File: src/rtl/avalon_st_seq_source.sv
// Avalon-ST source emitting fixed-length packets of an arithmetic data sequence.
// All outputs come from registers; ready only steers next-state logic.
module avalon_st_seq_source #(
    parameter int unsigned DATA_WIDTH = 8,
    parameter int unsigned PKT_LEN    = 3,
    parameter int unsigned START_VAL  = 4,
    parameter int unsigned STEP       = 1,
    parameter int unsigned NUM_PKTS   = 1
) (
    input  logic                  clk,
    input  logic                  resetn,
    input  logic                  start,
    input  logic                  ready,
    output logic                  valid,
    output logic [DATA_WIDTH-1:0] data,
    output logic                  startofpacket,
    output logic                  endofpacket,
    output logic                  busy,
    output logic                  done,
    output logic [15:0]           pkt_count
);

    localparam logic [DATA_WIDTH-1:0] FirstVal   = DATA_WIDTH'(START_VAL);
    localparam logic [DATA_WIDTH-1:0] StepVal    = DATA_WIDTH'(STEP);
    localparam logic [7:0]            LastBeat   = 8'(PKT_LEN - 1);
    localparam logic                  SingleBeat = (PKT_LEN == 1);

    typedef enum logic [1:0] {StIdle, StSend, StDone} state_e;

    state_e                state_q, state_d;
    logic                  valid_q, valid_d;
    logic [DATA_WIDTH-1:0] data_q, data_d;
    logic                  sop_q, sop_d;
    logic                  eop_q, eop_d;
    logic [7:0]            beat_q, beat_d;
    logic [15:0]           pkt_count_q, pkt_count_d;
    logic                  more_pkts;

    // NUM_PKTS of zero means the run never terminates.
    assign more_pkts = (NUM_PKTS == 0) || (({16'd0, pkt_count_q} + 32'd1) < NUM_PKTS);

    always_comb begin
        state_d     = state_q;
        valid_d     = valid_q;
        data_d      = data_q;
        sop_d       = sop_q;
        eop_d       = eop_q;
        beat_d      = beat_q;
        pkt_count_d = pkt_count_q;
        case (state_q)
            StIdle, StDone: begin
                if (start) begin
                    state_d     = StSend;
                    valid_d     = 1'b1;
                    data_d      = FirstVal;
                    sop_d       = 1'b1;
                    eop_d       = SingleBeat;
                    beat_d      = 8'd0;
                    pkt_count_d = 16'd0;
                end
            end
            StSend: begin
                // valid is always high in SEND, so ready alone marks a transfer.
                if (ready) begin
                    if (eop_q) begin
                        pkt_count_d = pkt_count_q + 16'd1;
                        if (more_pkts) begin
                            data_d = FirstVal;
                            sop_d  = 1'b1;
                            eop_d  = SingleBeat;
                            beat_d = 8'd0;
                        end else begin
                            state_d = StDone;
                            valid_d = 1'b0;
                            sop_d   = 1'b0;
                            eop_d   = 1'b0;
                        end
                    end else begin
                        beat_d = beat_q + 8'd1;
                        data_d = data_q + StepVal;
                        sop_d  = 1'b0;
                        eop_d  = ((beat_q + 8'd1) == LastBeat);
                    end
                end
            end
            default: begin
                state_d = StIdle;
                valid_d = 1'b0;
                sop_d   = 1'b0;
                eop_d   = 1'b0;
            end
        endcase
    end

    always_ff @(posedge clk or negedge resetn) begin
        if (!resetn) begin
            state_q     <= StIdle;
            valid_q     <= 1'b0;
            data_q      <= '0;
            sop_q       <= 1'b0;
            eop_q       <= 1'b0;
            beat_q      <= 8'd0;
            pkt_count_q <= 16'd0;
        end else begin
            state_q     <= state_d;
            valid_q     <= valid_d;
            data_q      <= data_d;
            sop_q       <= sop_d;
            eop_q       <= eop_d;
            beat_q      <= beat_d;
            pkt_count_q <= pkt_count_d;
        end
    end

    assign valid         = valid_q;
    assign data          = data_q;
    assign startofpacket = sop_q;
    assign endofpacket   = eop_q;
    assign busy          = (state_q == StSend);
    assign done          = (state_q == StDone);
    assign pkt_count     = pkt_count_q;

endmodule

File: config.mk
export PLATFORM = asap7
export DESIGN_NAME = avalon_st_seq_source
export DESIGN_NICKNAME = d
export VERILOG_FILES = /design/src/rtl/avalon_st_seq_source.sv
export SDC_FILE = /design/constraint.sdc
export NUM_CORES = 1
export LEC_CHECK = 0
export BUFFER_PORTS_ARGS = -buffer_cell BUFx2_ASAP7_75t_R
export CAP_MARGIN = 30
export CORE_MARGIN = 1
export CORE_UTILIZATION = 50
export CORNER = WC
export CTS_BUF_LIST = BUFx8_ASAP7_75t_R
export CTS_CLUSTER_SIZE = 14
export DETAILED_ROUTE_END_ITERATION = 10
export GPL_TIMING_DRIVEN = 1
export HOLD_SLACK_MARGIN = 15.0
export PLACE_DENSITY = 0.76
export SLEW_MARGIN = 40
export SYNTH_ARGS = -nofsm -noshare
export SYNTH_HDL_FRONTEND = slang
export SYNTH_SLANG_ARGS = --single-unit
File: constraint.sdc
# times in ps, capacitances in fF
create_clock -name clk -period 950 [get_ports clk]
set_input_delay 190 -clock clk [delete_from_list [all_inputs] [get_ports clk]]
set_output_delay 190 -clock clk [all_outputs]
set_load 1 [all_outputs]
==> out/results.ini, run 1 <==
[final_layout]
drive_gt1_frac = 0.272
num_antenna_cells = 0
nNetsFinal = 279
fillCellCount = 308
stdcell_area_um2 = 34.5
final_common_cell = INVx1
mostFrequentLayoutCells = 38 x INVx1, 36 x DFFASRHQNx1, 36 x TIEHIx1
syn_to_final_growth_pct = 19.6

[floorplanning]
num_rows = 27
die_area_um2 = 92.0
dieHeight_um = 9.59
coreArea_um2 = 55.1
die_w_um = 9.59
io_pins = 33
initial_core_util = 0.523

[synthesis]
async_reset_ff_frac = 1.00
ys_top_cells_by_area = DFFASRHQNx1 47%, AO21x1 6.7%, INVx1 5.8%
synth.largest_area_cell = DFFASRHQNx1
yosysWarnings = 1
synth_ff_type = DFFASRHQNx1
syn_area_um2 = 28.8
synth_top_area_frac = 0.473
ys_seq_elements = 36
synthCells = 212
ys_seq_area_frac = 0.473
synth.distinct_cells = 26
syn_area_per_cell_um2 = 0.136

[power]
power_switching_mw = 0.0433
switching_share = 0.372
p_leak_nw = 364
p_seq_frac = 0.365
clkPwrFrac = 0.252
power.internal_mw = 0.0727
p_per_area_nw_per_um2 = 3370
p_comb_frac = 0.382
totalPowerFinal_mw = 0.116
irDropWorstVdd_mv = 0.958

[timing]
drv_slew = 0
setup_viol_count_final = 0
fmax_mhz = 1870
holdWs_ps = 83.1
setup_tns_ps = 0
hold_violations = 0
fin_crit_sh = 0.563
worstMarginPinSlew_ps = 179
finalCriticalPeriod_ps = 535
fin_skew_ps = 2.90
max-slew-margin-rel = 0.440
grt_setup_unrepaired = false

[clocking]
clock_tree.root_cell = BUFx8
cts_sinks = 36
postCtsSetupBuffers = 0
htreeDepth = 2
clock_latency_ps = 67
cts_made_buffers = 5
clk_pin_slew_ps = 22
ctsResizeCount = 0
tritoncts = done
hold_buffers = 0
clockBufferDepth = 2

[placed_design]
dp_hpwl_um = 363
io_buffers = 32
place_area_um2 = 33.3
gp_congestion = 0.549

[grt]
grt_max_degree = 37
grt_pass1_vias = 1806
grt_first_pass_wirelength_um = 805
gr-total-overflow = 0
grtUsageTotal = 0.0701

[critical_path]
startpoint = start
critPathMaxStageDelay_ps = 101
r2r-start = state_q[0]
crit_chain = BUFx2, NAND2x1, BUFx2, AO21x1, OR3x1, AND3x1
cp.required_ps = 988
endpoint_kind = flop
cp_num_buf_inv = 2
path_class = input port to flop
cp_top_family = simple AND/OR/NAND/NOR gates
crit_path_frequent_cell = BUFx2
reg2reg_slack_ps = 427
critical-path-slowest-cell = AO21x1
cp-start-kind = input port
cp_data_arrival_time_ps = 572
worstPathMaxFanout = 14

[detailed_routing]
drt-initial-drc-count = 33
wl_per_cell_um = 1.50
vias = 2005
drtAntennaViolNets = 0
vias_per_cell = 6.08
drtPass1Iterations = 4
drc = 0
drt-total-wl_um = 494

[status]
outcome = finished clean

[job]
cap_violations = 0

[min_path]
hold_path_startpoint = startofpacket
hp-class = flop to flop

layout make-up:
cell class | instances | area, µm² | area share
Tap cell | 54 | 1.57 | 0.0457
Clock inverter | 2 | 0.117 | 0.00338
Sequential cell | 36 | 13.6 | 0.396
Tie cell | 36 | 1.57 | 0.0457
Inverter | 39 | 1.72 | 0.0499
Clock buffer | 6 | 1.05 | 0.0305
Multi-Input combinational cell | 124 | 12.4 | 0.359
Timing Repair Buffer | 33 | 2.42 | 0.0702
worst reg2reg max path, stage by stage (launching register included):
cell	delay (ps)
DFFASRHQNx1	121
NAND2x1	91
BUFx2	84
AO21x1	102
OR3x1	58
AND3x1	39
per-layer routing:
metal	up-vias	track usage	routed length, µm
M1	791	-	-
M2	1079	0.159	186
M3	108	0.133	237
M4	27	0.0274	51
M5	0	0.0267	19
M6	0	0	0
M7	-	0	0
synthesized netlist by cell type (2+ instances only):
| cell | count |
|---|---|
| INVx1 | 38 |
| DFFASRHQNx1 | 36 |
| AO21x1 | 22 |
| AND3x1 | 11 |
| OAI21x1 | 11 |
| OR3x1 | 11 |
| AND2x2 | 10 |
| NAND2x1 | 10 |
| BUFx2 | 8 |
| OR4x1 | 8 |
| OA21x2 | 7 |
| OR2x2 | 6 |
| AND4x1 | 5 |
| AOI21x1 | 4 |
| NOR2x1 | 4 |
| XNOR2x2 | 4 |
| AO32x1 | 3 |
| OR4x2 | 3 |
| BUFx3 | 2 |
| BUFx6f | 2 |
| OA211x2 | 2 |
stage by stage:
stage	utilization	instances	setup slack, ps
3_3_place_gp	0.604	322	348
2_1_floorplan	-	247	432
5_1_grt	0.625	330	398
3_5_place_dp	0.604	322	342
4_1_cts	0.625	330	417
6_report	0.625	330	415
state kept, by name, summed over array words and instances, names as in the netlist:
name,cells
data,8
endofpacket,1
beat_q,8
pkt_count,16
startofpacket,1
state_q,2
cell families after synthesis:
group | Yosys count | synth area share
simple gates | 69 | 0.220
compound gates | 51 | 0.187
buf+inv | 51 | 0.0961
flops | 36 | 0.473
xor+xnor | 4 | 0.0223
other cells | 1 | 0.00152
path summary, 6_finish.rpt:
path	to	cells after the start
worst min register to register	startofpacket	1
worst max register to register	pkt_count[10]	5
worst max-delay path	pkt_count[10]	6
max in group asynchronous	pkt_count[6]	1
min in group asynchronous	beat_q[4]	1
worst min-delay path	startofpacket	1
power groups by stage:
stage	Clock (mW)	Sequential (mW)	Combinational, mW
final	0.0293	0.0425	0.0445
after floorplan	0	0.0417	0.0359
after CTS	0.0296	0.0425	0.0447
after detailed placement	0	0.0430	0.0446
after global routing	0.0306	0.0432	0.0472
after global placement	0	0.0430	0.0445
(Power assumes the default switching activity.)
==> run 2, diff against run 1 <==
--- a/config.mk
+++ b/config.mk
@@ -15,7 +15,7 @@
 export DETAILED_ROUTE_END_ITERATION = 10
 export GPL_TIMING_DRIVEN = 1
 export HOLD_SLACK_MARGIN = 15.0
-export PLACE_DENSITY = 0.76
+export PLACE_DENSITY = 0.78
 export SLEW_MARGIN = 40
 export SYNTH_ARGS = -nofsm -noshare
 export SYNTH_HDL_FRONTEND = slang
==> constraint.sdc (replaced) <==
# times in ps, capacitances in fF
create_clock -name clk -period 434 [get_ports clk]
set_input_delay 86.8 -clock clk [delete_from_list [all_inputs] [get_ports clk]]
set_output_delay 86.8 -clock clk [all_outputs]
set_load 1 [all_outputs]
==> out/results.ini, run 2 (synthesized netlist as in run 1, its figures left out) <==
[power]
clkPwrFrac = 0.240  ; -0.012
p_leak_nw = 396  ; +8.8%
p_seq_frac = 0.334  ; -0.031
power.internal_mw = 0.168  ; +130%
p_comb_frac = 0.426  ; +0.044
irDropWorstVdd_mv = 2.36  ; +150%
power_switching_mw = 0.0975  ; +130%
p_per_area_nw_per_um2 = 7370  ; +120%
totalPowerFinal_mw = 0.265  ; +130%
switching_share = 0.367  ; -0.00482

[timing]
grt_setup_unrepaired = false
drv_slew = 0  ; unchanged
finalCriticalPeriod_ps = 419
fin_skew_ps = 2.77  ; -0.125 ps
setup_viol_count_final = 0  ; unchanged
fmax_mhz = 2390
max-slew-margin-rel = 0.477  ; +0.0368
fin_crit_sh = 0.966
hold_violations = 0  ; unchanged
worstMarginPinSlew_ps = 167  ; -11.8 ps

[critical_path]
endpoint_kind = output pin
crit_chain = BUFx2, INVx1, BUFx2, NAND2x1, INVx1, BUFx2
r2r_cells = 6  ; +1
path_class = flop to output pin
cp-start-kind = flop
critPathMaxStageDelay_ps = 95  ; -6 ps
cp_data_arrival_time_ps = 332  ; -240 ps
critical-path-slowest-cell = DFFASRHQNx1
cp.required_ps = 347  ; -641 ps
worstPathMaxFanout = 4  ; -10
crit_path_frequent_cell = BUFx2

[detailed_routing]
vias = 2142  ; +6.8%
drt-initial-drc-count = 50  ; +52%
drt-total-wl_um = 524  ; +6.1%
drtPass1Iterations = 3  ; -1
drc = 0  ; unchanged
drtAntennaViolNets = 0  ; unchanged
wl_per_cell_um = 1.50  ; +0.30%
vias_per_cell = 6.14  ; +1.0%

[final_layout]
stdcell_area_um2 = 36.0  ; +4.5%
final_common_cell = BUFx2
syn_to_final_growth_pct = 25.0
largest_reg_flops = 16  ; unchanged
nNetsFinal = 298  ; +6.8%
mostFrequentLayoutCells = 48 x BUFx2, 38 x INVx1, 36 x DFFASRHQNx1, 36 x TIEHIx1, 21 x AO21x1
fin_cells = 349  ; +5.8%
drive_gt1_frac = 0.322  ; +0.0503
num_antenna_cells = 0  ; unchanged

[floorplanning]
initial_core_util = 0.523  ; unchanged
io_pins = 33  ; unchanged
num_rows = 27  ; unchanged
die_w_um = 9.59  ; unchanged
dieHeight_um = 9.59  ; unchanged
coreArea_um2 = 55.1  ; unchanged
die_area_um2 = 92.0  ; unchanged

[placed_design]
dp.cells = 340  ; +5.6%
dp_hpwl_um = 393  ; +8.2%
gp_congestion = 0.555  ; +0.96%
place_area_um2 = 34.8  ; +4.5%
io_buffers = 32  ; unchanged

[clocking]
clockBufferDepth = 2  ; unchanged
htreeDepth = 2  ; unchanged
clock_tree.root_cell = BUFx8
clk_pin_slew_ps = 22  ; about the same
cts_sinks = 36  ; unchanged
cts_made_buffers = 5  ; unchanged
tritoncts = done
clock_latency_ps = 67  ; about the same

[grt]
gr-total-overflow = 0  ; unchanged
grt_first_pass_wirelength_um = 874  ; +8.6%
grtUsageTotal = 0.0736  ; +0.00354
grt_pass1_vias = 2003  ; +11%
grt_max_degree = 37  ; unchanged

[min_path]
hp-class = input port to async pin

[job]
cap_violations = 0  ; unchanged

[status]
outcome = finished clean

## run 2: changes by cell type in the layout (fill, tap and decap cells not counted), sizes merged
cell  change
BUF      +19
## run 2: worst paths after layout
path / start / endpoint / slack (ps)
max in group asynchronous: resetn / endofpacket / 351
min: resetn / pkt_count[5] / 43
min reg2reg: startofpacket / startofpacket / 86
max: state_q[0] / busy / 15
max reg2reg: state_q[0] / pkt_count[10] / 16
min in group clk: start / state_q[1] / 68
## run 2: routing by layer
metal,global-route usage,routed length [µm],up-vias,share of wire
M1,-,-,829,-
M2,0.158,187,1160,0.36
M3,0.159,276,131,0.53
M4,0.0210,44,22,0.084
M5,0.0195,15,0,0.029
M6,0,0,0,0
M7,0,0,-,0
## run 2: worst max-delay path: cells and delay by family, from the launching register on
| kind | cells | cell delay (ps) |
|---|---|---|
| and+or+nand+nor | 1 | 17 |
| DFF | 1 | 95 |
| buffers and inverters | 5 | 153 |
## run 2: area by class of cell
class / count / area, µm²
Tap cell: 54 / 1.57
Timing Repair Buffer: 52 / 3.97
Clock buffer: 6 / 1.05
Inverter: 39 / 1.72
Clock inverter: 2 / 0.117
Tie cell: 36 / 1.57
Sequential cell: 36 / 13.6
Fill cell: 307 / 19.1
Multi-Input combinational cell: 124 / 12.4
## run 2: metrics by stage
step	hold slack [ps]	util	setup slack (ps)	TNS [ps]
final	42.6	0.654	14.9	0
after global routing	46.8	0.654	8.10	0
after CTS	45.7	0.652	9.78	0
after detailed placement	85.8	0.631	17.7	0
after global placement	82.1	0.631	20.4	0
after floorplan	58.6	-	-9.34	-12.6
## run 2: repair_timing
action	4_1_cts	5_1_grt
gates resized for setup	0	0
endpoints found under the setup margin	0	1
hold buffers	0	0
setup buffers	0	1
## run 2: power by group through the flow
stage          logic [mW]  clock network (mW)  registers [mW]
2_1_floorplan      0.0784                   0          0.0913
3_3_place_gp        0.110                   0          0.0896
3_5_place_dp        0.111                   0          0.0899
4_1_cts             0.112              0.0645          0.0888
5_1_grt             0.119              0.0667          0.0900
6_report            0.113              0.0636          0.0887
==> run 3, diff against run 2 <==
--- a/config.mk
+++ b/config.mk
@@ -15,7 +15,7 @@
 export DETAILED_ROUTE_END_ITERATION = 10
 export GPL_TIMING_DRIVEN = 1
 export HOLD_SLACK_MARGIN = 15.0
-export PLACE_DENSITY = 0.78
+export PLACE_DENSITY = 0.8
 export SLEW_MARGIN = 40
 export SYNTH_ARGS = -nofsm -noshare
 export SYNTH_HDL_FRONTEND = slang
==> out/results.ini, run 3 (synthesized netlist as in run 1, its figures left out) <==
[status]
outcome = finished clean

[critical_path]
worstPathMaxFanout = 6  ; +2
path_class = flop to output pin
r2r-start = pkt_count[1]
critPathMaxStageDelay_ps = 121  ; +26 ps
reg2reg_to = pkt_count[12]
reg2reg_slack_ps = 26  ; +10 ps
cp_data_arrival_time_ps = 330  ; -3 ps
worstSetupEndpoint = busy
critical-path-slowest-cell = DFFASRHQNx1
cp.required_ps = 347  ; about the same
startpoint = state_q[0]
crit_chain = INVx1, BUFx2, NAND2x1, INVx1, BUFx2
r2r_cells = 5  ; -1
endpoint_kind = output pin
cp-start-kind = flop

[detailed_routing]
drc = 0  ; unchanged
wl_m2_um = 193  ; +3.2%
drt-total-wl_um = 518  ; -1.1%
drtPass1Iterations = 3  ; unchanged
wl_m4_um = 52  ; +18%
drtAntennaViolNets = 0  ; unchanged
vias = 2117  ; -1.2%
routed-wl-m3_um = 251  ; -9.1%
wl_per_cell_um = 1.51  ; +0.29%
drt-initial-drc-count = 31  ; -38%
vias_per_cell = 6.15  ; +0.27%

[power]
p_per_area_nw_per_um2 = 7120  ; -3.4%
totalPowerFinal_mw = 0.253  ; -4.8%
irDropWorstVdd_mv = 1.80  ; -24%
p_leak_nw = 385  ; -2.9%

[floorplanning]
io_pins = 33  ; unchanged
dieHeight_um = 9.59  ; unchanged
coreArea_um2 = 55.1  ; unchanged
initial_core_util = 0.523  ; unchanged
num_rows = 27  ; unchanged
die_w_um = 9.59  ; unchanged
die_area_um2 = 92.0  ; unchanged

[final_layout]
drive_gt1_frac = 0.310  ; -0.0117
mostFrequentLayoutCells = 48 x BUFx2, 38 x INVx1, 36 x DFFASRHQNx1, 36 x TIEHIx1, 21 x AO21x1
final_common_cell = BUFx2
finish.utilization = 0.644  ; -0.00952
stdcell_area_um2 = 35.5  ; -1.5%
nNetsFinal = 296  ; -0.67%
fillCellCount = 329  ; +7.2%
num_antenna_cells = 0  ; unchanged
syn_to_final_growth_pct = 23.2
largest_reg_flops = 16  ; unchanged
fin_cells = 344  ; -1.4%

[clocking]
ctsResizeCount = 0  ; unchanged
clockBufferDepth = 2  ; unchanged
htreeDepth = 2  ; unchanged
hold_buffers = 0  ; unchanged
clock_tree.root_cell = BUFx8
tritoncts = done
cts_made_buffers = 5  ; unchanged
clock_latency_ps = 66  ; about the same
clk_pin_slew_ps = 20  ; -2 ps
cts_sinks = 36  ; unchanged
postCtsSetupBuffers = 0  ; unchanged

[timing]
holdWs_ps = 48.6  ; +5.95 ps
setup_viol_count_final = 0  ; unchanged
fin_skew_ps = 3.00  ; +0.226 ps
grt_setup_unrepaired = false
fmax_mhz = 2400  ; +0.62%
hold_violations = 0  ; unchanged
max-slew-margin-rel = 0.475  ; -0.00157
finalCriticalPeriod_ps = 417  ; -2.57 ps
drv_slew = 0  ; unchanged
worstMarginPinSlew_ps = 168  ; +0.501 ps
fin_crit_sh = 0.960  ; -0.00592

[placed_design]
place_area_um2 = 34.6  ; -0.46%
dp.cells = 339  ; -0.29%
gp_congestion = 0.528  ; -4.7%
io_buffers = 32  ; unchanged
dp_hpwl_um = 395  ; +0.64%

[grt]
gr-total-overflow = 0  ; unchanged
grtUsageTotal = 0.0729  ; -0.000711
grt_first_pass_wirelength_um = 849  ; -2.9%
grt_pass1_vias = 1966  ; -1.8%
grt_max_degree = 37  ; unchanged

[min_path]
hp-class = input port to async pin

[job]
cap_violations = 0  ; unchanged

==> run 3: cell count changes in the layout (fill, tap and decap cells not counted), sizes merged <==
cell / before / now
INV: 41 / 39
BUF: 58 / 55
==> run 3: layout make-up <==
cell class | instances | area, µm² | area share
Timing Repair Buffer | 50 | 3.73 | 0.105
Multi-Input combinational cell | 124 | 12.4 | 0.349
Tie cell | 36 | 1.57 | 0.0444
Sequential cell | 36 | 13.6 | 0.384
Tap cell | 54 | 1.57 | 0.0444
Clock buffer | 5 | 0.875 | 0.0246
Inverter | 39 | 1.72 | 0.0485
==> run 3: per-layer routing <==
layer | global-route usage | up-vias | part of all wire
M7 | 0 | - | 0
M6 | 0 | 0 | 0
M5 | 0.0276 | 0 | 0.037
M4 | 0.0287 | 26 | 0.10
M3 | 0.142 | 127 | 0.48
M2 | 0.160 | 1142 | 0.37
M1 | - | 822 | -
==> run 3: per-stage QoR <==
step / setup WS, ps / setup TNS, ps
finish: 17.5 / 0
global route: 2.07 / 0
CTS: 15.5 / 0
detailed placement: 24.6 / 0
global placement: 27.0 / 0
floorplan: -9.34 / -12.6
==> run 3: critical path, delay by kind of cell, from the launching register on <==
kind          cells  cell delay [ps]
buf+inv           4              126
flops             1              121
simple gates      1               17
==> run 3: power breakdown <==
| group | internal (mW) | total (mW) | switching (mW) |
|---|---|---|---|
| sequential | 0.0753 | 0.0916 | 0.0162 |
| combinational | 0.0532 | 0.107 | 0.0539 |
| clock | 0.0306 | 0.0538 | 0.0231 |
| total | 0.159 | 0.253 | 0.0932 |
==> run 3: how the worst min path moves through the flow <==
stage                    end  slack (ps)          start  depth (start not counted)
2_1_floorplan      beat_q[0]          59         resetn                          0
3_3_place_gp   startofpacket          85  startofpacket                          1
3_5_place_dp   startofpacket          86  startofpacket                          1
4_1_cts              data[0]          49         resetn                          1
5_1_grt              data[2]          53         resetn                          1
6_report             data[0]          49         resetn                          1
